This run uses the ASAP7 PDK with modified .lib files. The gates' delay, capacitance and power values were changed, so the results differ from those of the original ASAP7. The other PDK files (.lef, .gds, wire RC) are unchanged.

### config.mk
export PLATFORM = asap7
export DESIGN_NAME = cpu_trace_serializer
export DESIGN_NICKNAME = d
export VERILOG_FILES = /design/src/rtl/cpu_trace_serializer.sv
export SDC_FILE = /design/constraint.sdc
export NUM_CORES = 1
export LEC_CHECK = 0
export BC_NLDM_LIB_FILES = /design/modified/asap7sc7p5t_AO_RVT_FF_nldm_211120.lib /design/modified/asap7sc7p5t_INVBUF_RVT_FF_nldm_220122.lib /design/modified/asap7sc7p5t_OA_RVT_FF_nldm_211120.lib /design/modified/asap7sc7p5t_SIMPLE_RVT_FF_nldm_211120.lib /design/modified/asap7sc7p5t_SEQ_RVT_FF_nldm_220123.lib
export BUFFER_PORTS_ARGS = -buffer_cell BUFx2_ASAP7_75t_R
export CAP_MARGIN = 20
export CORE_ASPECT_RATIO = 1.1
export CORE_MARGIN = 1.5
export CORE_UTILIZATION = 65
export CORNER = BC
export CTS_CLUSTER_DIAMETER = 20
export DETAILED_ROUTE_END_ITERATION = 10
export PLACE_DENSITY = 0.85
export SYNTH_ARGS = -nofsm -noshare
export SYNTH_HDL_FRONTEND = slang
export SYNTH_SLANG_ARGS = --single-unit
export TNS_END_PERCENT = 50
### constraint.sdc
# times in ps, capacitances in fF
create_clock -name clk -period 1306 [get_ports clk]
set_clock_uncertainty 5 [all_clocks]
set_input_delay 65.3 -clock clk [delete_from_list [all_inputs] [get_ports clk]]
set_output_delay 65.3 -clock clk [all_outputs]
set_load 1 [all_outputs]
### src/rtl/cpu_trace_serializer.sv
// cpu_trace_serializer: turns one CPU write-back record into the ASCII line
// "^<time>@<pc>: $<grf> <= <data>#" or "^<time>@<pc>: *<addr> <= <data>#",
// one character per clock on a registered char output.
// Decimal digits are computed at capture, so the field walk never stalls.
module cpu_trace_serializer #(
  parameter logic [7:0] IDLE_CHAR = 8'h20
) (
  input  logic        clk,
  input  logic        reset,
  input  logic        in_valid,
  output logic        in_ready,
  input  logic [13:0] in_time,
  input  logic [31:0] in_pc,
  input  logic        in_is_mem,
  input  logic [4:0]  in_grf,
  input  logic [31:0] in_addr,
  input  logic [31:0] in_data,
  output logic [7:0]  char,
  output logic        busy
);

  // One state per field of the text line; sub_q walks the digits of a field.
  typedef enum logic [3:0] {
    S_IDLE, S_CARET, S_TIME, S_AT, S_PC, S_COLON, S_SP1, S_KIND,
    S_LOC, S_SP2, S_LT, S_EQ, S_SP3, S_DATA, S_HASH
  } state_e;

  state_e      state_q, state_d;
  logic [2:0]  sub_q, sub_d;
  logic [7:0]  char_q, char_d;
  logic        busy_q, busy_d;
  logic        ready_q, ready_d;

  // Captured record fields
  logic [31:0]      pc_q, addr_q, data_q;
  logic             is_mem_q;
  logic [3:0][3:0]  t_dig_q;   // index 0 = ones digit
  logic [2:0]       t_len_q;   // 1..4 digits
  logic [1:0][3:0]  g_dig_q;   // index 0 = ones digit
  logic [2:0]       g_len_q;   // 1..2 digits

  // Decimal conversion of the incoming record
  logic [13:0]      t_sat_s;
  logic [3:0][3:0]  t_dig_s;
  logic [2:0]       t_len_s;
  logic [1:0][3:0]  g_dig_s;
  logic [2:0]       g_len_s;
  logic             accept_s;

  function automatic logic [3:0] dec_digit(input logic [13:0] v, input logic [13:0] div);
    return 4'((v / div) % 14'd10);
  endfunction

  function automatic logic [7:0] dec_char(input logic [3:0] n);
    return 8'h30 + {4'h0, n};
  endfunction

  // Lowercase hex: 'a' is 8'h61, so digits 10..15 start from 8'h57.
  function automatic logic [7:0] hex_char(input logic [3:0] n);
    if (n < 4'd10) begin
      return 8'h30 + {4'h0, n};
    end else begin
      return 8'h57 + {4'h0, n};
    end
  endfunction

  function automatic logic [3:0] nibble(input logic [31:0] w, input logic [2:0] i);
    return w[{i, 2'b00} +: 4];
  endfunction

  assign accept_s = in_valid && ready_q;

  // Saturate time to 9999 and split time and grf into decimal digits.
  always_comb begin
    if (in_time > 14'd9999) begin
      t_sat_s = 14'd9999;
    end else begin
      t_sat_s = in_time;
    end
    t_dig_s[0] = dec_digit(t_sat_s, 14'd1);
    t_dig_s[1] = dec_digit(t_sat_s, 14'd10);
    t_dig_s[2] = dec_digit(t_sat_s, 14'd100);
    t_dig_s[3] = dec_digit(t_sat_s, 14'd1000);
    if (t_sat_s >= 14'd1000) begin
      t_len_s = 3'd4;
    end else if (t_sat_s >= 14'd100) begin
      t_len_s = 3'd3;
    end else if (t_sat_s >= 14'd10) begin
      t_len_s = 3'd2;
    end else begin
      t_len_s = 3'd1;
    end
    g_dig_s[0] = 4'(in_grf % 5'd10);
    g_dig_s[1] = 4'(in_grf / 5'd10);
    if (in_grf >= 5'd10) begin
      g_len_s = 3'd2;
    end else begin
      g_len_s = 3'd1;
    end
  end

  // Next-state logic: walk the field sequence, restart on accept at '#'.
  always_comb begin
    state_d = state_q;
    sub_d   = sub_q;
    case (state_q)
      S_IDLE: begin
        sub_d = 3'd0;
        if (accept_s) begin
          state_d = S_CARET;
        end else begin
          state_d = S_IDLE;
        end
      end
      S_CARET: begin
        state_d = S_TIME;
        sub_d   = t_len_q - 3'd1;
      end
      S_TIME: begin
        if (sub_q == 3'd0) begin
          state_d = S_AT;
        end else begin
          sub_d = sub_q - 3'd1;
        end
      end
      S_AT: begin
        state_d = S_PC;
        sub_d   = 3'd7;
      end
      S_PC: begin
        if (sub_q == 3'd0) begin
          state_d = S_COLON;
        end else begin
          sub_d = sub_q - 3'd1;
        end
      end
      S_COLON: state_d = S_SP1;
      S_SP1:   state_d = S_KIND;
      S_KIND: begin
        state_d = S_LOC;
        if (is_mem_q) begin
          sub_d = 3'd7;
        end else begin
          sub_d = g_len_q - 3'd1;
        end
      end
      S_LOC: begin
        if (sub_q == 3'd0) begin
          state_d = S_SP2;
        end else begin
          sub_d = sub_q - 3'd1;
        end
      end
      S_SP2: state_d = S_LT;
      S_LT:  state_d = S_EQ;
      S_EQ:  state_d = S_SP3;
      S_SP3: begin
        state_d = S_DATA;
        sub_d   = 3'd7;
      end
      S_DATA: begin
        if (sub_q == 3'd0) begin
          state_d = S_HASH;
        end else begin
          sub_d = sub_q - 3'd1;
        end
      end
      S_HASH: begin
        sub_d = 3'd0;
        if (accept_s) begin
          state_d = S_CARET;
        end else begin
          state_d = S_IDLE;
        end
      end
      default: begin
        state_d = S_IDLE;
        sub_d   = 3'd0;
      end
    endcase
  end

  // Character and status to be shown during the next cycle.
  always_comb begin
    char_d  = IDLE_CHAR;
    busy_d  = (state_d != S_IDLE);
    ready_d = (state_d == S_IDLE) || (state_d == S_HASH);
    case (state_d)
      S_IDLE:  char_d = IDLE_CHAR;
      S_CARET: char_d = 8'h5e;
      S_TIME:  char_d = dec_char(t_dig_q[sub_d[1:0]]);
      S_AT:    char_d = 8'h40;
      S_PC:    char_d = hex_char(nibble(pc_q, sub_d));
      S_COLON: char_d = 8'h3a;
      S_SP1:   char_d = 8'h20;
      S_KIND: begin
        if (is_mem_q) begin
          char_d = 8'h2a;
        end else begin
          char_d = 8'h24;
        end
      end
      S_LOC: begin
        if (is_mem_q) begin
          char_d = hex_char(nibble(addr_q, sub_d));
        end else begin
          char_d = dec_char(g_dig_q[sub_d[0]]);
        end
      end
      S_SP2:   char_d = 8'h20;
      S_LT:    char_d = 8'h3c;
      S_EQ:    char_d = 8'h3d;
      S_SP3:   char_d = 8'h20;
      S_DATA:  char_d = hex_char(nibble(data_q, sub_d));
      S_HASH:  char_d = 8'h23;
      default: char_d = IDLE_CHAR;
    endcase
  end

  // Sequencer state and registered outputs.
  always_ff @(posedge clk or negedge reset) begin
    if (!reset) begin
      state_q <= S_IDLE;
      sub_q   <= 3'd0;
      char_q  <= IDLE_CHAR;
      busy_q  <= 1'b0;
      ready_q <= 1'b1;
    end else begin
      state_q <= state_d;
      sub_q   <= sub_d;
      char_q  <= char_d;
      busy_q  <= busy_d;
      ready_q <= ready_d;
    end
  end

  // Record capture on handshake; later input changes do not touch it.
  always_ff @(posedge clk or negedge reset) begin
    if (!reset) begin
      pc_q     <= 32'h0;
      addr_q   <= 32'h0;
      data_q   <= 32'h0;
      is_mem_q <= 1'b0;
      t_dig_q  <= 16'h0;
      t_len_q  <= 3'd0;
      g_dig_q  <= 8'h0;
      g_len_q  <= 3'd0;
    end else if (accept_s) begin
      pc_q     <= in_pc;
      addr_q   <= in_addr;
      data_q   <= in_data;
      is_mem_q <= in_is_mem;
      t_dig_q  <= t_dig_s;
      t_len_q  <= t_len_s;
      g_dig_q  <= g_dig_s;
      g_len_q  <= g_len_s;
    end
  end

  assign char     = char_q;
  assign busy     = busy_q;
  assign in_ready = ready_q;

endmodule
### asap7_excerpts/config.mk
# Some lines of asap7/config.mk
# The design's config.mk overrides what is set with ?=.
export DONT_USE_CELLS          = *x1p*_ASAP7* *xp*_ASAP7*
export DONT_USE_CELLS          += SDF* ICG*
export IO_PLACER_H             ?= M4
export IO_PLACER_V             ?= M5
export PLACE_DENSITY ?= 0.60
export MIN_ROUTING_LAYER       ?= M2
export MIN_CLK_ROUTING_LAYER   ?= M4
export MAX_ROUTING_LAYER       ?= M7
### asap7_excerpts/tech.lef
# Some lines of asap7/lef/asap7_tech_1x_201209.lef
LAYER M2
  TYPE ROUTING ;
  DIRECTION HORIZONTAL ;
  WIDTH 0.018 ;
  PITCH 0.045 0.036 ;
END M2
LAYER M3
  TYPE ROUTING ;
  DIRECTION VERTICAL ;
  PITCH 0.036 ;
  WIDTH 0.018 ;
END M3
LAYER M4
  TYPE ROUTING ;
  DIRECTION HORIZONTAL ;
  PITCH 0.048 ;
  WIDTH 0.024 ;
END M4
LAYER M5
  TYPE ROUTING ;
  DIRECTION VERTICAL ;
  PITCH 0.048 ;
  WIDTH 0.024 ;
END M5
LAYER M6
  TYPE ROUTING ;
  DIRECTION HORIZONTAL ;
  PITCH 0.064 ;
  WIDTH 0.032 ;
END M6
LAYER M7
  TYPE ROUTING ;
  DIRECTION VERTICAL ;
  PITCH 0.064 ;
  WIDTH 0.032 ;
  TYPE ROUTING ;
  DIRECTION VERTICAL ;
END M7
# Some lines of asap7/lef/asap7sc7p5t_28_R_1x_220121a.lef
SITE asap7sc7p5t
  CLASS CORE ;
  SIZE 0.054 BY 0.270 ;
END asap7sc7p5t
### asap7_excerpts/setRC.tcl
# Some lines of asap7/setRC.tcl
# Resistance in kohm and capacitance in fF, per um of wire. Final timing uses extracted values instead.
set_layer_rc -layer M2 -resistance 4.62311E-02 -capacitance 1.84542E-01
set_layer_rc -layer M3 -resistance 3.63251E-02 -capacitance 1.53955E-01
set_layer_rc -layer M4 -resistance 2.03083E-02 -capacitance 1.89434E-01
set_layer_rc -layer M5 -resistance 1.93005E-02 -capacitance 1.71593E-01
set_layer_rc -layer M6 -resistance 1.18619E-02 -capacitance 1.76146E-01
set_layer_rc -layer M7 -resistance 1.25311E-02 -capacitance 1.47030E-01
set_wire_rc -signal -resistance 3.23151E-02 -capacitance 1.73323E-01
set_wire_rc -clock -resistance 5.13971E-02 -capacitance 1.44549E-01
### asap7_excerpts/modified/cells.lib
/* modified .lib: these are not the original PDK's values */
/* Excerpt of the modified library that the flow read. It holds, for a selection of cell families,
   the type with the most total area after synthesis of run 1. It also covers part of the worst
   setup path after synthesis of run 1. Delay tables are given for some arcs of that path, cut to
   the rows and columns near its slews and loads. Of an arc's conditions, only those that set its
   delay on the path are kept. Further tables are examples, with their first few index points only.
   All files have the units and conditions of the first. Other cells, attributes and tables are
   omitted. */
/* /design/modified/asap7sc7p5t_AO_RVT_FF_nldm_211120.lib (modified) */
library (asap7sc7p5t_AO_RVT_FF_nldm_211120) {
  delay_model : table_lookup;
  capacitive_load_unit (1,ff);
  leakage_power_unit : "1pW";
  time_unit : "1ps";
  voltage_unit : "1V";
  nom_voltage : 0.77;
  lu_table_template (delay_template_7x7_x1) {
    variable_1 : input_net_transition;
    variable_2 : total_output_net_capacitance;
  }
  power_lut_template (power_template_7x7_x1) {
    variable_1 : input_transition_time;
    variable_2 : total_output_net_capacitance;
  }
  cell (AO21x1_ASAP7_75t_R) {
    area : 0.08748;
    leakage_power () {
      value : 202.577;
    }
    pin (Y) {
      direction : output;
      function : "(A1 * A2) + (B)";
      internal_power () {
        related_pin : "B";
        when : "(!A1 * !A2)";
        rise_power (power_template_7x7_x1) {
          index_1 ("5, 10, 20");
          index_2 ("0.72, 1.44");
          values ( \
            "0.0809659, 0.084775", \
            "0.0770783, 0.0802126", \
            "0.074802, 0.0776432" \
          );
        }
      }
    }
    pin (A1) {
      direction : input;
      capacitance : 0.644808;
      rise_capacitance : 0.644808;
      fall_capacitance : 0.636061;
    }
    pin (A2) {
      direction : input;
      capacitance : 0.65954;
      rise_capacitance : 0.65954;
      fall_capacitance : 0.659361;
    }
    pin (B) {
      direction : input;
      capacitance : 0.659842;
      rise_capacitance : 0.651891;
      fall_capacitance : 0.659842;
    }
  }
  cell (AOI221x1_ASAP7_75t_R) {
    area : 0.20412;
    pin (Y) {
      direction : output;
      function : "(!A1 * !B1 * !C) + (!A1 * !B2 * !C) + (!A2 * !B1 * !C) + (!A2 * !B2 * !C)";
      timing () {
        related_pin : "B1";
        timing_sense : negative_unate;
        timing_type : combinational;
        when : "(A1 * !A2 * B2 * !C)";
        cell_fall (delay_template_7x7_x1) {
          index_1 ("5, 10, 20");
          index_2 ("1.44, 2.88, 5.76");
          values ( \
            "11.9521, 17.2227, 27.6136", \
            "13.248, 18.59, 29.0218", \
            "15.8928, 21.2008, 31.5593" \
          );
        }
      }
    }
    pin (A1) {
      direction : input;
      capacitance : 1.01469;
      rise_capacitance : 0.996946;
      fall_capacitance : 1.01469;
    }
    pin (A2) {
      direction : input;
      capacitance : 0.966897;
      rise_capacitance : 0.956518;
      fall_capacitance : 0.966897;
    }
    pin (B1) {
      direction : input;
      capacitance : 1.01718;
      rise_capacitance : 1.00097;
      fall_capacitance : 1.01718;
    }
    pin (B2) {
      direction : input;
      capacitance : 0.974686;
      rise_capacitance : 0.965066;
      fall_capacitance : 0.974686;
    }
    pin (C) {
      direction : input;
      capacitance : 0.991475;
      rise_capacitance : 0.991475;
      fall_capacitance : 0.990253;
    }
  }
}
/* /design/modified/asap7sc7p5t_INVBUF_RVT_FF_nldm_220122.lib (modified) */
library (asap7sc7p5t_INVBUF_RVT_FF_nldm_211120) {
  lu_table_template (delay_template_7x7_x1) {
    variable_1 : input_net_transition;
    variable_2 : total_output_net_capacitance;
  }
  cell (BUFx2_ASAP7_75t_R) {
    area : 0.0729;
    leakage_power () {
      value : 140.036;
    }
    pin (Y) {
      direction : output;
      function : "A";
    }
    pin (A) {
      direction : input;
      capacitance : 0.657828;
      rise_capacitance : 0.657828;
      fall_capacitance : 0.657445;
    }
  }
  cell (BUFx6f_ASAP7_75t_R) {
    area : 0.1458;
    pin (Y) {
      direction : output;
      function : "A";
      timing () {
        related_pin : "A";
        timing_sense : positive_unate;
        timing_type : combinational;
        cell_fall (delay_template_7x7_x1) {
          index_1 ("5, 10, 20");
          index_2 ("5.76, 11.52, 23.04");
          values ( \
            "13.5589, 16.3544, 21.3135", \
            "15.2838, 18.0999, 23.049", \
            "18.4464, 21.2109, 26.1573" \
          );
        }
      }
    }
    pin (A) {
      direction : input;
      capacitance : 1.5198;
      rise_capacitance : 1.5198;
      fall_capacitance : 1.51577;
    }
  }
  cell (INVx1_ASAP7_75t_R) {
    area : 0.04374;
    leakage_power () {
      value : 45.6627;
    }
    pin (Y) {
      direction : output;
      function : "!A";
      timing () {
        related_pin : "A";
        timing_sense : negative_unate;
        timing_type : combinational;
        cell_rise (delay_template_7x7_x1) {
          index_1 ("5, 10");
          index_2 ("0.72, 1.44, 2.88");
          values ( \
            "5.40546, 7.46082, 11.4855", \
            "6.94372, 9.21103, 13.2176" \
          );
        }
      }
    }
    pin (A) {
      direction : input;
      capacitance : 0.895668;
      rise_capacitance : 0.895618;
      fall_capacitance : 0.895668;
    }
  }
}
/* /design/modified/asap7sc7p5t_OA_RVT_FF_nldm_211120.lib (modified) */
library (asap7sc7p5t_OA_RVT_FF_nldm_211120) {
  lu_table_template (delay_template_7x7_x1) {
    variable_1 : input_net_transition;
    variable_2 : total_output_net_capacitance;
  }
  cell (OA211x2_ASAP7_75t_R) {
    area : 0.11664;
    leakage_power () {
      value : 169.2;
    }
    pin (Y) {
      direction : output;
      function : "(A1 * B * C) + (A2 * B * C)";
    }
    pin (A1) {
      direction : input;
      capacitance : 0.790102;
      rise_capacitance : 0.783493;
      fall_capacitance : 0.790102;
    }
    pin (A2) {
      direction : input;
      capacitance : 0.832812;
      rise_capacitance : 0.832298;
      fall_capacitance : 0.832812;
    }
    pin (B) {
      direction : input;
      capacitance : 0.638045;
      rise_capacitance : 0.638045;
      fall_capacitance : 0.628225;
    }
    pin (C) {
      direction : input;
      capacitance : 0.653001;
      rise_capacitance : 0.653001;
      fall_capacitance : 0.641147;
    }
  }
  cell (OA33x2_ASAP7_75t_R) {
    area : 0.1458;
    pin (Y) {
      direction : output;
      function : "(A1 * B1) + (A1 * B2) + (A1 * B3) + (A2 * B1) + (A2 * B2) + (A2 * B3) + (A3 * B1) + (A3 * B2) + (A3 * B3)";
      timing () {
        related_pin : "B2";
        timing_sense : positive_unate;
        timing_type : combinational;
        when : "(A1 * !A2 * !A3 * !B1 * !B3)";
        cell_fall (delay_template_7x7_x1) {
          index_1 ("5, 10, 20");
          index_2 ("1.44, 2.88");
          values ( \
            "24.6935, 27.8637", \
            "25.6578, 28.8286", \
            "27.7461, 30.9116" \
          );
        }
      }
    }
    pin (A1) {
      direction : input;
      capacitance : 0.844655;
      rise_capacitance : 0.843331;
      fall_capacitance : 0.844655;
    }
    pin (A2) {
      direction : input;
      capacitance : 0.802134;
      rise_capacitance : 0.800287;
      fall_capacitance : 0.802134;
    }
    pin (A3) {
      direction : input;
      capacitance : 0.895771;
      rise_capacitance : 0.895771;
      fall_capacitance : 0.885284;
    }
    pin (B1) {
      direction : input;
      capacitance : 0.894742;
      rise_capacitance : 0.8837;
      fall_capacitance : 0.894742;
    }
    pin (B2) {
      direction : input;
      capacitance : 0.866382;
      rise_capacitance : 0.855249;
      fall_capacitance : 0.866382;
    }
    pin (B3) {
      direction : input;
      capacitance : 0.947371;
      rise_capacitance : 0.947371;
      fall_capacitance : 0.946915;
    }
  }
}
/* /design/modified/asap7sc7p5t_SIMPLE_RVT_FF_nldm_211120.lib (modified) */
library (asap7sc7p5t_SIMPLE_RVT_FF_nldm_250407) {
  lu_table_template (delay_template_7x7) {
    variable_1 : input_net_transition;
    variable_2 : total_output_net_capacitance;
  }
  power_lut_template (power_template_7x7) {
    variable_1 : input_transition_time;
    variable_2 : total_output_net_capacitance;
  }
  cell (AND2x2_ASAP7_75t_R) {
    area : 0.08748;
    cell_leakage_power : 125.204;
    leakage_power () {
      value : 125.204;
    }
    pin (Y) {
      direction : output;
      function : "(A * B)";
    }
    pin (A) {
      direction : input;
      capacitance : 0.797393;
      rise_capacitance : 0.797393;
      fall_capacitance : 0.781473;
    }
    pin (B) {
      direction : input;
      capacitance : 0.813586;
      rise_capacitance : 0.812356;
      fall_capacitance : 0.813586;
    }
  }
  cell (AND4x2_ASAP7_75t_R) {
    area : 0.11664;
    pin (Y) {
      direction : output;
      function : "(A * B * C * D)";
      timing () {
        related_pin : "B";
        timing_sense : positive_unate;
        timing_type : combinational;
        cell_fall (delay_template_7x7) {
          index_1 ("10, 20, 40");
          index_2 ("1.44, 2.88, 5.76");
          values ( \
            "15.5415, 17.8314, 21.8193", \
            "18.9059, 21.2112, 25.2141", \
            "23.7048, 26.1398, 30.2411" \
          );
        }
      }
    }
    pin (A) {
      direction : input;
      capacitance : 0.926156;
      rise_capacitance : 0.924633;
      fall_capacitance : 0.926156;
    }
    pin (B) {
      direction : input;
      capacitance : 0.865235;
      rise_capacitance : 0.865235;
      fall_capacitance : 0.84983;
    }
    pin (C) {
      direction : input;
      capacitance : 0.862027;
      rise_capacitance : 0.862027;
      fall_capacitance : 0.846123;
    }
    pin (D) {
      direction : input;
      capacitance : 0.887028;
      rise_capacitance : 0.887028;
      fall_capacitance : 0.869788;
    }
  }
  cell (MAJx2_ASAP7_75t_R) {
    area : 0.13122;
    cell_leakage_power : 250.204;
    leakage_power () {
      value : 250.204;
    }
    pin (Y) {
      direction : output;
      function : "(A * B) + (A * C) + (B * C)";
      timing () {
        related_pin : "A";
        timing_sense : positive_unate;
        timing_type : combinational;
        cell_rise (delay_template_7x7) {
          index_1 ("5, 10");
          index_2 ("1.44, 2.88, 5.76");
          values ( \
            "16.2434, 18.7565, 23.0556", \
            "17.6552, 20.1644, 24.453" \
          );
        }
      }
    }
    pin (A) {
      direction : input;
      capacitance : 0.976932;
      rise_capacitance : 0.976932;
      fall_capacitance : 0.976479;
    }
    pin (B) {
      direction : input;
      capacitance : 1.85104;
      rise_capacitance : 1.83468;
      fall_capacitance : 1.85104;
    }
    pin (C) {
      direction : input;
      capacitance : 1.59405;
      rise_capacitance : 1.59027;
      fall_capacitance : 1.59405;
    }
  }
  cell (NAND2x1_ASAP7_75t_R) {
    area : 0.08748;
    cell_leakage_power : 105.153;
    leakage_power () {
      value : 105.153;
    }
    pin (Y) {
      direction : output;
      function : "(!A) + (!B)";
      timing () {
        related_pin : "A";
        timing_sense : negative_unate;
        timing_type : combinational;
        cell_rise (delay_template_7x7) {
          index_1 ("5, 10, 20");
          index_2 ("0.72, 1.44");
          values ( \
            "9.46103, 11.9038", \
            "11.4607, 13.918", \
            "14.999, 17.9229" \
          );
        }
      }
    }
    pin (A) {
      direction : input;
      capacitance : 1.17609;
      rise_capacitance : 1.17609;
      fall_capacitance : 1.13939;
    }
    pin (B) {
      direction : input;
      capacitance : 1.1778;
      rise_capacitance : 1.17604;
      fall_capacitance : 1.1778;
    }
  }
  cell (NOR2x1_ASAP7_75t_R) {
    area : 0.08748;
    cell_leakage_power : 124.774;
    leakage_power () {
      value : 124.774;
    }
    pin (Y) {
      direction : output;
      function : "(!A * !B)";
      internal_power () {
        related_pin : "B";
        rise_power (power_template_7x7) {
          index_1 ("5, 10, 20");
          index_2 ("0.72, 1.44");
          values ( \
            "0.530327, 0.542583", \
            "0.516701, 0.526865", \
            "0.514293, 0.51945" \
          );
        }
      }
    }
    pin (A) {
      direction : input;
      capacitance : 1.11123;
      rise_capacitance : 1.07381;
      fall_capacitance : 1.11123;
    }
    pin (B) {
      direction : input;
      capacitance : 1.12627;
      rise_capacitance : 1.12627;
      fall_capacitance : 1.12427;
    }
  }
  cell (NOR2x2_ASAP7_75t_R) {
    area : 0.1458;
    pin (Y) {
      direction : output;
      function : "(!A * !B)";
      timing () {
        related_pin : "B";
        timing_sense : negative_unate;
        timing_type : combinational;
        cell_rise (delay_template_7x7) {
          index_1 ("5, 10, 20");
          index_2 ("2.88, 5.76, 11.52");
          values ( \
            "7.90812, 11.6399, 18.9671", \
            "9.38792, 13.136, 20.4876", \
            "11.7973, 16.2092, 23.5984" \
          );
        }
      }
    }
    pin (A) {
      direction : input;
      capacitance : 2.15048;
      rise_capacitance : 2.07956;
      fall_capacitance : 2.15048;
    }
    pin (B) {
      direction : input;
      capacitance : 2.27111;
      rise_capacitance : 2.27111;
      fall_capacitance : 2.26681;
    }
  }
  cell (OR3x1_ASAP7_75t_R) {
    area : 0.08748;
    cell_leakage_power : 106.298;
    leakage_power () {
      value : 106.298;
    }
    pin (Y) {
      direction : output;
      function : "(A) + (B) + (C)";
      timing () {
        related_pin : "C";
        timing_sense : positive_unate;
        timing_type : combinational;
        cell_fall (delay_template_7x7) {
          index_1 ("5, 10, 20");
          index_2 ("0.72, 1.44, 2.88");
          values ( \
            "28.2398, 31.9107, 38.0015", \
            "29.5045, 33.174, 39.2632", \
            "31.9393, 35.592, 41.6841" \
          );
        }
      }
    }
    pin (A) {
      direction : input;
      capacitance : 0.660232;
      rise_capacitance : 0.660232;
      fall_capacitance : 0.658992;
    }
    pin (B) {
      direction : input;
      capacitance : 0.619319;
      rise_capacitance : 0.607475;
      fall_capacitance : 0.619319;
    }
    pin (C) {
      direction : input;
      capacitance : 0.652731;
      rise_capacitance : 0.639495;
      fall_capacitance : 0.652731;
    }
  }
  cell (TIEHIx1_ASAP7_75t_R) {
    area : 0.04374;
    cell_leakage_power : 2.35238;
    leakage_power () {
      value : 2.35238;
    }
    pin (H) {
      direction : output;
      function : "1";
    }
  }
  cell (XNOR2x1_ASAP7_75t_R) {
    area : 0.17496;
    pin (Y) {
      direction : output;
      function : "(A * B) + (!A * !B)";
      timing () {
        related_pin : "B";
        timing_sense : positive_unate;
        timing_type : combinational;
        when : "A";
        cell_fall (delay_template_7x7) {
          index_1 ("10, 20");
          index_2 ("2.88, 5.76, 11.52");
          values ( \
            "27.3173, 35.7064, 52.0932", \
            "31.5024, 39.9205, 56.2945" \
          );
        }
      }
    }
    pin (A) {
      direction : input;
      capacitance : 2.38733;
      rise_capacitance : 2.32394;
      fall_capacitance : 2.38733;
    }
    pin (B) {
      direction : input;
      capacitance : 2.41292;
      rise_capacitance : 2.39263;
      fall_capacitance : 2.41292;
    }
  }
  cell (XNOR2x2_ASAP7_75t_R) {
    area : 0.16038;
    cell_leakage_power : 254.702;
    leakage_power () {
      value : 254.702;
    }
    pin (Y) {
      direction : output;
      function : "(A * B) + (!A * !B)";
    }
    pin (A) {
      direction : input;
      capacitance : 1.53678;
      rise_capacitance : 1.52768;
      fall_capacitance : 1.53678;
    }
    pin (B) {
      direction : input;
      capacitance : 1.44036;
      rise_capacitance : 1.44036;
      fall_capacitance : 1.30387;
    }
  }
}
/* /design/modified/asap7sc7p5t_SEQ_RVT_FF_nldm_220123.lib (modified) */
library (asap7sc7p5t_SEQ_RVT_FF_nldm_220123) {
  lu_table_template (delay_template_7x7) {
    variable_1 : input_net_transition;
    variable_2 : total_output_net_capacitance;
  }
  power_lut_template (passive_power_template_7x1) {
    variable_1 : input_transition_time;
  }
  cell (DFFASRHQNx1_ASAP7_75t_R) {
    area : 0.37908;
    leakage_power () {
      value : 329.861;
    }
    pin (QN) {
      direction : output;
      function : "IQN";
      timing () {
        related_pin : "CLK";
        timing_sense : non_unate;
        timing_type : rising_edge;
        cell_rise (delay_template_7x7) {
          index_1 ("5, 10, 20");
          index_2 ("0.72, 1.44");
          values ( \
            "42.8549, 46.9519", \
            "44.6124, 48.7212", \
            "47.7535, 51.8627" \
          );
        }
      }
    }
    pin (CLK) {
      direction : input;
      capacitance : 0.669192;
      rise_capacitance : 0.669192;
      fall_capacitance : 0.668934;
      internal_power () {
        when : "(!D * !RESETN * !SETN * !QN)";
        rise_power (passive_power_template_7x1) {
          index_1 ("5, 10, 20");
          values ( \
            "0.23415, 0.230762, 0.22748" \
          );
        }
      }
    }
    pin (D) {
      direction : input;
      capacitance : 0.829161;
      rise_capacitance : 0.829161;
      fall_capacitance : 0.82528;
    }
    pin (RESETN) {
      direction : input;
      capacitance : 1.06787;
      rise_capacitance : 1.06787;
      fall_capacitance : 1.0644;
    }
    pin (SETN) {
      direction : input;
      capacitance : 1.54873;
      rise_capacitance : 1.54561;
      fall_capacitance : 1.54873;
    }
    ff (IQN,IQNN) {
      clear : "!SETN";
      clocked_on : "CLK";
      next_state : "!D";
      preset : "!RESETN";
    }
  }
}
# results with the modified .lib
Yosys cells after proc, flatten, opt, wreduce, memory -nomap -nowiden
Index checks and enable logic that the tools add are counted.

Multiplexer cells: 24. Eq/ne operators: 25. Add/sub/neg operators: 11. Magnitude comparators: 10. Shift operators: 3. Divide/modulo/power cells: 9. Reduce and logical (&&, ||, !) cells: 10.

Operators by type and width (count): indexed part select 32 x 6 -> 4 bit (3); case mux 8 bit (11 select lines) (1); remainder unit 14 x 4 -> 14 bit (second input constant) (4); case mux 4 bit (14 select lines) (1); == test 4 bit (second input constant) (12); adder 6 x 4 -> 7 bit (first input constant) (5); 2-to-1 mux 4 bit (8); 2-to-1 mux 8 bit (4); == test 4 x 3 -> 1 bit (second input constant) (7); adder 7 x 4 -> 8 bit (first input constant) (3); == test 4 x 2 -> 1 bit (second input constant) (4); case mux 3 bit (5 select lines) (1); divider 14 x 10 -> 14 bit (second input constant) (1); divider 14 x 4 -> 14 bit (second input constant) (1); divider 14 x 7 -> 14 bit (second input constant) (1); >= comparator 14 x 10 -> 1 bit (second input constant) (1); >= comparator 14 x 4 -> 1 bit (second input constant) (1); >= comparator 14 x 7 -> 1 bit (second input constant) (1); > comparator 14 bit (second input constant) (1); 2-to-1 mux 14 bit (1); < comparator 4 bit (second input constant) (3); 2-to-1 mux 3 bit (3); subtractor 3 x 1 -> 3 bit (second input constant) (3); binary-select mux 4 bit (select 2 bit) (1); other kinds (16) (21).

Flip-flop bits (word level): 144. Logic and storage cells: 109. Output and inout port bits: 10. Bits of input ports: 119.

Logic depth before layout (Yosys ltp)
Gate-level depths: netlist of run 1.

Depth in word-level cells: 8. Gate-level depth with buffers: 22. Depth with buffers taken out: 17.

Worst setup path after synthesis of run 1
OpenSTA, ideal clock, no wires.

Path type: in2reg. From: input in_time[11]. To: register t_dig_q[6] (netlist name). Data arrival time: 576.8 ps. Setup time: 17.0 ps. Path slack: 707.2 ps. Stages: 18. Data required time: 1284.0 ps. Buffers on the path: 3. Cell sequence: BUFx6f > OR2x6 > OR3x1 > AND4x2 > OA33x2 > BUFx6f > XNOR2x1 > OA211x2 > OR3x1 > BUFx3 > OA211x2 > NOR2x2 > XNOR2x2 > XNOR2x2 > AOI221x1 > XNOR2x2 > XNOR2x1 > AO21x2.

Word-level cells in the longest chain between the ends: 4.

Ends and longest elaborated chain: from (decl) (RTL line 12) `input logic [13:0] in_time,`; > comparator 14 bit (RTL line 75) `if (in_time > 14'd9999) begin`; 2-to-1 mux 14 bit * (RTL line 75); divider 14 x 4 -> 14 bit * (RTL line 51) `return 4'((v / div) % 14'd10);`; remainder unit 14 x 4 -> 14 bit * (RTL line 51); to (signal assigned) (RTL line 253) `t_dig_q <= t_dig_s;`; to (decl) (RTL line 37) `logic [3:0][3:0] t_dig_q;`.

Mark *: on every way between the ends. The rest lies on a longest branch, timed or not. A chain may end at the register's enable or synchronous reset.

Worst setup path after layout of run 1
From: input in_time[12]. To: register t_dig_q[7] (netlist name).

Same word-level chain as after synthesis.

Cells and area after synthesis of run 1, for the excerpt's cell types
Cells by type: DFFASRHQNx1 (count 140, area 53.071 µm²); AO21x1 (count 225, area 19.683 µm²); NOR2x1 (count 129, area 11.285 µm²); AND2x2 (count 90, area 7.873 µm²); OA211x2 (count 59, area 6.882 µm²); NAND2x1 (count 63, area 5.511 µm²); BUFx2 (count 75, area 5.468 µm²); OR3x1 (count 51, area 4.461 µm²); XNOR2x2 (count 18, area 2.887 µm²); INVx1 (count 54, area 2.362 µm²); AOI221x1 (count 9, area 1.837 µm²); MAJx2 (count 8, area 1.050 µm²); BUFx6f (count 4, area 0.583 µm²); XNOR2x1 (count 3, area 0.525 µm²); NOR2x2 (count 2, area 0.292 µm²); OA33x2 (count 2, area 0.292 µm²); AND4x2 (count 1, area 0.117 µm²); TIEHIx1 (count 1, area 0.044 µm²); types not in the excerpt (34) (count 332, area 38.724 µm²); total (count 1266, area 162.946 µm²).

Worst setup path after synthesis of run 1, arc by arc
OpenSTA, ideal clock, no wires.

Path type: in2reg. Input arrival: 65.3 ps.

Arcs: BUFx6f (timing arc A to Y, edges fall to fall, input slew 0.0 ps, fanout 10, load 10.21 fF, cell delay 14.0 ps); OR2x6 (timing arc B to Y, edges fall to fall, input slew 12.3 ps, fanout 3, load 2.56 fF, cell delay 28.4 ps); OR3x1 (timing arc C to Y, edges fall to fall, input slew 11.1 ps, fanout 2, load 1.70 fF, cell delay 34.5 ps); AND4x2 (timing arc B to Y, edges fall to fall, input slew 19.1 ps, fanout 6, load 5.06 fF, cell delay 23.9 ps); OA33x2 (timing arc B2 to Y, edges fall to fall, input slew 16.6 ps, fanout 1, load 1.52 fF, cell delay 27.2 ps); BUFx6f (timing arc A to Y, edges fall to fall, input slew 11.8 ps, fanout 9, load 9.43 fF, cell delay 17.6 ps); XNOR2x1 (timing arc B to Y, edges fall to fall, input slew 11.7 ps, fanout 7, load 5.64 fF, cell delay 36.1 ps); OA211x2 (timing arc A2 to Y, edges fall to fall, input slew 42.4 ps, fanout 2, load 2.41 fF, cell delay 33.2 ps); OR3x1 (timing arc B to Y, edges fall to fall, input slew 13.8 ps, fanout 1, load 0.79 fF, cell delay 30.5 ps); BUFx3 (timing arc A to Y, edges fall to fall, input slew 13.2 ps, fanout 6, load 6.13 fF, cell delay 19.8 ps); OA211x2 (timing arc B to Y, edges fall to fall, input slew 13.7 ps, fanout 2, load 3.72 fF, cell delay 31.2 ps); NOR2x2 (timing arc B to Y, edges fall to rise, input slew 16.2 ps, fanout 9, load 8.71 fF, cell delay 18.8 ps); XNOR2x2 (timing arc A to Y, edges rise to fall, input slew 29.5 ps, fanout 8, load 7.41 fF, cell delay 54.6 ps); XNOR2x2 (timing arc B to Y, edges fall to rise, input slew 32.7 ps, fanout 2, load 1.59 fF, cell delay 37.9 ps); AOI221x1 (timing arc B1 to Y, edges rise to fall, input slew 14.1 ps, fanout 4, load 3.63 fF, cell delay 22.4 ps); XNOR2x2 (timing arc B to Y, edges fall to rise, input slew 44.9 ps, fanout 1, load 2.39 fF, cell delay 42.5 ps); XNOR2x1 (timing arc B to Y, edges rise to rise, input slew 17.6 ps, fanout 1, load 0.66 fF, cell delay 23.2 ps); AO21x2 (timing arc A2 to Y, edges rise to rise, input slew 16.7 ps, fanout 1, load 0.83 fF, cell delay 15.5 ps).

Data arrival time: 576.8 ps. Data required time: 1284.0 ps. Path slack: 707.2 ps.

# results with the modified .lib
==> results.py, run 1 <==
metrics = {
    "outcome": {
        "status": "finished, final reports clean",
    },
    "drt": {
        "firstDrtPassIters": 4,
        "drt-initial-drc-count": 476,
        "routed_wl_um": 3571,
        "viasPerCell": 7.749,
        "wl_m2_um": 1184,
        "num_vias": 13070,
        "route.m3.wl_um": 1859,
        "wl_per_cell_um": 2.118,
        "drtAntennaViolNets": 0,
        "m4_length_um": 400,
        "drc_errors": 0,
    },
    "critical_path": {
        "crit_required_ps": 1346,
        "cp_max_fo": 21,
        "path_class": "input pin to flip-flop",
        "worst-endpoint-arrival_ps": 737,
        "crit_path_max_incr_delay_ps": 86,
        "cpMaxStageDelayCell": "OR4x1",
        "crit_path_end_kind": "flip-flop",
        "cp-start-kind": "input pin",
        "path_cells": "BUFx2 > OA21x2 > AOI21x1 > NAND2x1 > NAND2x1 > OR3x1 > AND5x1 > NAND2x1 > XOR2x2 > AOI221x1 > OR4x1 > AND3x1 > OR3x1 > OR3x1 > OA211x2 > AOI22x1",
    },
    "global_route": {
        "grt_pass1_wl_um": 5689,
        "grt_use_total_pct": 11.86,
        "grt_max_degree": 131,
        "grt_overflow_total": 0,
        "grt_pass1_vias": 11910,
    },
    "power": {
        "pwr-share-clk_pct": 12.7,
        "p_per_area_nw_per_um2": 7586,
        "ir_drop_uv": 4194,
        "pwr-share-seq_pct": 18.8,
        "p_comb_share_pct": 68.6,
        "power_leakage_nw": 182.4,
        "p_switching_w": 0.0007415,
        "p_int_w": 0.0006868,
        "switching_share_pct": 51.91,
    },
    "timing": {
        "finalHoldViolCount": 0,
        "rsz0062_at_grt": "no",
        "timing.fmax_mhz": 1434,
        "finalSetupViolations": 0,
        "relSlewSlack_pct": 8.099,
        "finalCriticalPeriod_ps": 697.4,
        "fin_tns_setup_ps": 0,
        "min_period_over_period_pct": 53.40,
        "slew_viol_final": 0,
        "setup_ws_ps": 608.6,
        "worst_pin_slew_ps": 294.1,
    },
    "synthesis": {
        "ys_seq_elements": 140,
        "synth_top_flop_cell": "DFFASRHQNx1",
        "yosysSeqAreaShare_pct": 32.57,
        "syn_area_um2": 162.9,
        "yosysWarnings": 1,
        "synthCells": 1266,
        "avgSynthCellArea_um2": 0.1287,
        "synth_cell_types": 52,
        "ys_async_sr_fraction_pct": 100.0,
    },
    "final_layout": {
        "final_cell_area_um2": 188.3,
        "drive_above_1_share_pct": 36.51,
        "nets": 1670,
        "area_growth_pct": 15.56,
        "final_util_pct": 75.89,
        "antennaDiodeCount": 0,
        "final_cell_count_no_fill": 1686,
    },
    "clock_tree": {
        "cts_tree": "built",
        "clk_latency_ps": 73,
        "max-clock-path-buffers": 2,
        "clk_pin_slew_ps": 20,
        "cts_made_buffers": 17,
        "post-cts-setup-buffers": 0,
        "postCtsHoldBufs": 64,
        "ctsRootBufferMaster": "BUFx4",
        "cts.sinks": 140,
        "htreeDepth": 4,
        "cts.repair.resized": 0,
    },
    "floorplanning": {
        "io_pins": 129,
        "start_util_pct": 65.67,
        "die_w_um": 18.10,
        "core-area_um2": 248.1,
        "die_y_um": 19.61,
        "rows": 61,
        "die-area_um2": 354.8,
    },
    "placement": {
        "dp_hpwl_um": 2489,
        "place.gp.congestion": 0.6129,
        "place_area_um2": 175.2,
        "pre_cts_ws_ps": 550.2,
        "dp_cells": 1565,
        "port_buffers": 127,
    },
    "worst_hold_path": {
        "hold_path_class": "input pin to async pin",
    },
    "flow_run": {
        "maxCapViolations": 0,
    },
}
## through the flow
step / power (W) / hold slack (ps)
2_1_floorplan: 0.001139 / 30.38
3_3_place_gp: 0.001221 / 38.28
3_5_place_dp: 0.001233 / 38.64
4_1_cts: 0.001418 / 0.01028
5_1_grt: 0.001477 / 0.2218
6_report: 0.001429 / 0.5180
## sequential cells by signal, summed over array words and instances (netlist names), 2 cells and up
name,cells
addr_q,32
t_dig_q,16
char,7
pc_q,32
g_len_q,2
g_dig_q,6
t_len_q,3
state_q,4
sub_q,3
data_q,32
## worst max-delay path, delay by kind of cell
family	cells	cell delay, ps
simple gates	9	439
xor+xnor	1	60
buf+inv	1	38
compound gates	5	122
## Yosys cell counts, types with 2 or more instances
master	instances	share of area [%]
AND2x2	90	4.8
AND2x4	2	0.18
AND3x1	41	2.2
AND4x1	20	1.3
AND5x1	3	0.21
AO211x2	6	0.86
AO21x1	225	12
AO221x1	12	1.1
AO22x1	5	0.40
AO31x2	4	0.57
AO32x1	13	0.93
AOI211x1	11	1.2
AOI21x1	19	1.4
AOI221x1	9	1.1
AOI22x1	7	0.63
BUFx2	75	3.4
BUFx3	13	0.70
BUFx6f	4	0.36
DFFASRHQNx1	140	33
INVx1	54	1.4
INVx2	3	0.11
MAJx2	8	0.64
NAND2x1	63	3.4
NAND3x1	5	0.49
NOR2x1	129	6.9
NOR2x2	2	0.18
NOR3x1	5	0.49
OA211x2	59	4.2
OA21x2	56	3.5
OA22x2	3	0.27
OA31x2	8	1.1
OA33x2	2	0.18
OAI21x1	14	1.0
OR2x2	41	2.2
OR3x1	51	2.7
OR4x1	19	1.2
OR5x1	6	0.43
XNOR2x1	3	0.32
XNOR2x2	18	1.8
XOR2x2	6	0.59
## power by group through the flow
| stage | logic [W] | clock network, W | registers, W |
|---|---|---|---|
| after floorplan | 0.000890 | 0 | 0.000248 |
| after global placement | 0.000952 | 0 | 0.000268 |
| after detailed placement | 0.000963 | 0 | 0.000270 |
| after CTS | 0.000970 | 0.000181 | 0.000268 |
| after global routing | 0.00102 | 0.000186 | 0.000273 |
| final | 0.000979 | 0.000181 | 0.000268 |
## final timing paths
path	start	endpoint	slack, ps	cells past startpoint
max in group asynchronous	reset	in_ready$_DFF_PN1_	1106	3
min reg2reg	t_dig_q[7]$_DFFE_PN0P_	t_dig_q[7]$_DFFE_PN0P_	39	1
max	in_time[12]	t_dig_q[7]$_DFFE_PN0P_	609	16
min in group clk	in_addr[16]	addr_q[16]$_DFFE_PN0P_	1	2
min	reset	pc_q[1]$_DFFE_PN0P_	0.5	2
max reg2reg	state_q[1]$_DFF_PN0_	char[3]$_DFF_PN0_	618	17
## per-layer routing
metal,up-vias,GRT usage [%]
M2,7051,26.89
M6,0,0
M5,2,3.151
M4,106,2.787
M7,-,0
M1,4949,-
M3,957,24.97
## layout make-up
cell class / instances / area, µm²
sequential: 140 / 53.07
tie: 141 / 6.167
tap: 122 / 3.558
timing repair buffer: 219 / 16.15
clock buffer: 17 / 3.368
clock inverter: 15 / 3.222
inverter: 57 / 2.552
multi-input combinational: 975 / 100.2
fill: 1259 / 59.84
## cells in the final DEF, fill, tap and decap left out, drive strengths merged, types with 56 or more instances in the layout
master       n
BUF        236
NAND2       64
INV         66
AND2        92
DFFASRHQN  140
OA211       59
NOR2       131
TIEHI      140
AO21       226
OA21        56
## cells by family after synthesis
| kind of cell | synth area share (%) |
|---|---|
| other | 0.05369 |
| XOR/XNOR | 2.684 |
| adder cells (fa/ha/maj) | 0.6442 |
| flip-flops | 32.57 |
| AO/OA/AOI/OAI | 30.98 |
| AND/OR/NAND/NOR | 27.10 |
| buffers and inverters | 5.968 |
No activity file was read; power rests on OpenSTA's default activity.
==> inputs of run 2 (changes only) <==
CORE_UTILIZATION = 55   (was 65)
PLACE_DENSITY = 0.77   (was 0.85)
clock period = 570 ps   (was 1306 ps; I/O delays follow)
# results with the modified .lib
==> run 2 against run 1 <==
  * First-iteration DRC count fell by 13%
  * Hold slack better by 1.4 ps
  * Non-clock buffer count grew 336
  * Largest cell class unchanged
  * Combinational power grew to 2.6 times the previous value
  * Clock power rose by 100%
  * Critical endpoint is now t_dig_q[6]$_DFFE_PN0P_
  * Register-to-register slack lost 540 ps
  * Count of clock-buffer cells in the layout grew 2
==> results.py, run 2 (synthesis gave the netlist of run 1 again) <==
metrics = {
    "outcome": {
        "status": "finished, final reports clean",
    },
    "critical_path": {
        "r2r-start": "state_q[1]$_DFF_PN0_",
        "cp-start-kind": "input pin",
        "rrSetupSlack_ps": 76,
        "r2r_cells": 18,
        "crit_path_end_kind": "flip-flop",
        "crit_path_max_incr_delay_ps": 46,
        "crit_required_ps": 614,
        "critPathBufInv": 2,
        "startpoint": "in_time[11]",
        "cpMaxStageDelayCell": "OR3x1",
        "crit_path_end": "t_dig_q[6]$_DFFE_PN0P_",
        "cp_max_fo": 14,
        "crit_family": "simple AND/OR/NAND/NOR gates",
        "worstSetupPathDepth": 17,
        "worst-endpoint-arrival_ps": 559,
        "path_class": "input pin to flip-flop",
        "rr_endpoint": "char[1]$_DFF_PN0_",
        "path_cells": "BUFx2 > OR2x6 > OR3x1 > AND4x2 > OA33x2 > XNOR2x1 > OA211x2 > OR3x1 > OA211x2 > NOR2x2 > XNOR2x2 > BUFx3 > AND2x2 > AOI221x1 > XNOR2x2 > XNOR2x1 > AO21x2",
    },
    "final_layout": {
        "final_cell_area_um2": 213.0,
        "final_util_pct": 73.04,
        "nets": 2006,
        "drive_above_1_share_pct": 47.74,
        "final_cell_count_no_fill": 2032,
        "final_common_cell": "BUFx2",
        "most-common-layout-cells": "BUFx2 (493), AO21x1 (225), DFFASRHQNx1 (140), TIEHIx1 (140), NOR2x1 (129)",
        "area_growth_pct": 30.70,
        "reg.largest.list": "addr_q x32, data_q x32, pc_q x32",
        "antennaDiodeCount": 0,
    },
    "timing": {
        "finalSetupViolations": 0,
        "finalCriticalPeriod_ps": 515.1,
        "rsz0062_at_grt": "no",
        "fin_tns_setup_ps": 0,
        "slew_viol_final": 0,
        "timing.fmax_mhz": 1942,
        "min_period_over_period_pct": 90.36,
        "worst_pin_slew_ps": 287.1,
        "finalHoldViolCount": 0,
        "relSlewSlack_pct": 10.28,
    },
    "drt": {
        "viasPerCell": 7.349,
        "wl_m2_um": 1357,
        "num_vias": 14930,
        "top_layer_used": "M5",
        "route.m3.wl_um": 2361,
        "firstDrtPassIters": 6,
        "drt-initial-drc-count": 416,
        "drtAntennaViolNets": 0,
        "m4_length_um": 457,
        "drc_errors": 0,
        "wl_per_cell_um": 2.124,
        "routed_wl_um": 4316,
    },
    "global_route": {
        "grt_max_degree": 131,
        "grt_pass1_vias": 13600,
        "grt_use_total_pct": 12.03,
        "grt_overflow_total": 0,
        "grt_pass1_wl_um": 6574,
    },
    "clock_tree": {
        "clk_pin_slew_ps": 15,
        "cts_tree": "built",
        "cts.sinks": 140,
        "ctsRootBufferMaster": "BUFx4",
        "clk_latency_ps": 71,
        "cts_made_buffers": 17,
        "max-clock-path-buffers": 2,
        "htreeDepth": 4,
        "cts.repair.resized": 0,
    },
    "floorplanning": {
        "io_pins": 129,
        "rows": 66,
        "die-area_um2": 408.6,
        "start_util_pct": 55.89,
        "die_y_um": 21.05,
        "die_w_um": 19.41,
        "core-area_um2": 291.6,
    },
    "placement": {
        "place.gp.congestion": 0.5837,
        "place_area_um2": 180.9,
        "port_buffers": 127,
        "dp_hpwl_um": 2653,
        "dp_cells": 1633,
    },
    "power": {
        "power_leakage_nw": 208.3,
        "p_per_area_nw_per_um2": 16230,
        "ir_drop_uv": 9035,
    },
    "flow_run": {
        "maxCapViolations": 0,
    },
    "worst_hold_path": {
        "hold_path_class": "input pin to flip-flop",
    },
}
## run 2: cell count changes in the layout (fill, tap and decap cells not counted), sizes merged
cell     delta
CKINVDC     -4
BUF       +338
INV         +2
## run 2: cell type report
type	instances	area [µm²]
Inverter	57	2.552
Fill cell	1357	78.60
Sequential cell	140	53.07
Tie cell	141	6.167
Clock buffer	19	3.587
Timing Repair Buffer	555	41.79
Clock inverter	13	1.750
Tap cell	132	3.849
Multi-Input combinational cell	975	100.2
## run 2: worst reg2reg max path, delay by kind of cell (launching register included)
kind	cells	stage delay [ps]
flops	1	52
simple gates	9	250
compound gates	6	115
buf+inv	3	66
## run 2: where the power goes
part           switching, W  internal, W
Clock              0.000217     0.000148
Sequential         0.000151     0.000441
Combinational       0.00139      0.00111
Total               0.00176      0.00169
## run 2: how the worst min path moves through the flow
stage               cells past startpoint  slack (ps)        start                endpoint
finish                                  5           2    in_pc[29]    pc_q[29]$_DFFE_PN0P_
global route                            5        -0.3  in_data[15]  data_q[15]$_DFFE_PN0P_
CTS                                     5          -2     in_pc[4]     pc_q[4]$_DFFE_PN0P_
detailed placement                      2          36   in_addr[3]   addr_q[3]$_DFFE_PN0P_
global placement                        2          36    in_pc[14]    pc_q[14]$_DFFE_PN0P_
floorplan                               0          -6        reset       char[5]$_DFF_PN1_
## run 2: timing repair
| item | CTS | global route |
|---|---|---|
| hold endpoints to repair | 174 | 33 |
| hold buffers | 334 | 33 |
| setup buffers | 0 | 0 |
| setup endpoints to repair | 0 | 0 |
## run 2: through the flow
step           hold slack (ps)  worst slack (ps)  power (W)
6_report                 1.967             54.94   0.003456
5_1_grt                -0.2658             46.78   0.003557
2_1_floorplan           -6.418             8.023   0.002609
4_1_cts                 -2.370             60.79   0.003385
3_5_place_dp             36.31            -6.903   0.002868
3_3_place_gp             36.18            -1.589   0.002847
## run 2: routing by layer
layer  track usage, %  vias up
M1                  -     5619
M2              25.38     8012
M3              27.06     1170
M4              2.344      132
M5              3.252        0
M6                  0        0
M7                  0        -
==> inputs of run 3 (changes only) <==
BUFFER_PORTS_ARGS = -buffer_cell BUFx4_ASAP7_75t_R   (was -buffer_cell BUFx2_ASAP7_75t_R)
# results with the modified .lib
==> run 3 against run 2 <==
  * Critical endpoint is now char[3]$_DFF_PN0_
  * Maximum frequency fell by 0.16%
  * The flow now finishes with violations (hold timing)
  * Hold slack got worse by 4.7 ps
  * Sequential share of layout area rose by 0.17 points
  * Power fell by 0.89%
  * Count of clock-buffer cells in the layout rose by 2
  * Cell area fell by 0.68%
  * Wire length fell by 7.5%
  * Final cell count fell by 3.4%
  * Critical path depth rose by 1
==> results.py, run 3 (synthesis gave the netlist of run 1 again) <==
metrics = {
    "outcome": {
        "status": "finished, violations left",
        "violations": "hold timing",
    },
    "drt": {
        "viasPerCell": 7.261,
        "routed_wl_um": 3994,
        "firstDrtPassIters": 4,
        "num_vias": 14250,
        "drt-initial-drc-count": 478,
        "wl_per_cell_um": 2.036,
        "drtAntennaViolNets": 0,
        "drc_errors": 0,
    },
    "timing": {
        "slew_viol_final": 0,
        "finalHoldViolCount": 1,
        "timing.fmax_mhz": 1938,
        "rsz0062_at_grt": "no",
        "min_period_over_period_pct": 90.51,
        "fin_tns_setup_ps": 0,
        "finalCriticalPeriod_ps": 515.9,
        "relSlewSlack_pct": 21.17,
        "finalSetupViolations": 0,
        "worst_pin_slew_ps": 252.3,
        "fin_hold_ws_ps": -2.716,
    },
    "placement": {
        "dp_hpwl_um": 2640,
        "place_area_um2": 183.9,
        "port_buffers": 127,
        "place.gp.congestion": 0.5696,
    },
    "clock_tree": {
        "clk_pin_slew_ps": 14,
        "clk_latency_ps": 70,
        "ctsRootBufferMaster": "BUFx4",
        "max-clock-path-buffers": 2,
        "htreeDepth": 4,
        "cts.sinks": 140,
        "cts_tree": "built",
        "cts_made_buffers": 17,
    },
    "floorplanning": {
        "io_pins": 129,
        "die_w_um": 19.41,
        "die_y_um": 21.05,
        "die-area_um2": 408.6,
        "start_util_pct": 55.89,
        "core-area_um2": 291.6,
        "rows": 66,
    },
    "final_layout": {
        "final_common_cell": "BUFx2",
        "final_cell_area_um2": 211.5,
        "reg.largest.list": "addr_q x32, data_q x32, pc_q x32",
        "antennaDiodeCount": 0,
        "most-common-layout-cells": "BUFx2 (306), AO21x1 (225), DFFASRHQNx1 (140), TIEHIx1 (140), BUFx4 (132)",
        "nets": 1936,
        "drive_above_1_share_pct": 45.74,
        "area_growth_pct": 29.80,
    },
    "critical_path": {
        "cp_max_fo": 29,
        "startpoint": "state_q[3]$_DFF_PN0_",
        "crit_path_end_kind": "flip-flop",
        "path_class": "flip-flop to flip-flop",
        "r2r_cells": 18,
        "rrSetupSlack_ps": 54,
        "cp-start-kind": "flip-flop",
        "worst-endpoint-arrival_ps": 571,
        "r2r-start": "state_q[3]$_DFF_PN0_",
        "crit_required_ps": 625,
    },
    "global_route": {
        "grt_pass1_wl_um": 6399,
        "grt_overflow_total": 0,
        "grt_use_total_pct": 11.66,
        "grt_max_degree": 131,
        "grt_pass1_vias": 13340,
    },
    "power": {
        "ir_drop_uv": 8539,
        "p_total_w": 0.003425,
        "p_per_area_nw_per_um2": 16190,
        "power_leakage_nw": 209.8,
    },
    "worst_hold_path": {
        "hold_path_class": "input pin to async pin",
    },
    "flow_run": {
        "maxCapViolations": 0,
    },
}
run 3: critical path: stages (launching register included):
cell	delay, ps
DFFASRHQNx1	73
BUFx3	34
AND2x2	25
AND3x1	22
AND2x2	20
OR4x1	39
AOI21x1	18
INVx2	12
BUFx6f	24
AND2x2	23
AO21x1	14
OR2x2	23
OA211x2	25
AO21x1	23
NAND2x1	21
NAND2x1	16
AO33x2	31
OR4x1	38
AO21x1	16
run 3: final timing paths:
kind / to
worst max-delay path: char[3]$_DFF_PN0_
worst min register to register: t_dig_q[7]$_DFFE_PN0P_
min in group clk: t_len_q[2]$_DFFE_PN0P_
max in group asynchronous: char[5]$_DFF_PN1_
worst min-delay path: pc_q[7]$_DFFE_PN0P_
worst max register to register: char[3]$_DFF_PN0_
run 3: through the flow:
stage          instances  hold WS (ps)  setup slack (ps)  utilization (%)
5_1_grt             1962         1.601             43.97            72.54
4_1_cts             1962         1.412             61.44            72.54
2_1_floorplan       1405        -6.418             8.023                -
3_3_place_gp        1624         38.27             5.419            63.09
6_report            1962        -2.716             54.11            72.54
3_5_place_dp        1624         38.48            0.5966            63.09
run 3: cell type report:
cell class / count / area [µm²]
Multi-Input combinational cell: 975 / 100.2
Timing Repair Buffer: 485 / 40.40
Tap cell: 132 / 3.849
Tie cell: 141 / 6.167
Clock inverter: 11 / 1.487
Inverter: 57 / 2.552
Fill cell: 1405 / 80.06
Clock buffer: 21 / 3.776
Sequential cell: 140 / 53.07
run 3: layer usage:
layer | wire length, µm | vias to the layer above | GRT usage (%) | part of all wire (%)
M1 | - | 5480 | - | -
M2 | 1309 | 7668 | 24.44 | 33
M3 | 2157 | 972 | 26.01 | 54
M4 | 378 | 126 | 2.363 | 9.5
M5 | 150 | 0 | 3.527 | 3.8
M6 | 0 | 0 | 0 | 0
M7 | 0 | - | 0 | 0
run 3: where the power goes:
group / internal, W / leakage, nW / switching [W]
Sequential: 0.000441 / 28.1 / 0.000151
Combinational: 0.00111 / 175 / 0.00137
Clock: 0.000150 / 6.81 / 0.000203
Total: 0.00170 / 210 / 0.00172
run 3: what timing repair did:
item,in CTS,in global routing
endpoints found under the hold margin,177,0
resized for setup,0,0
setup buffers,0,0
hold buffers,306,0
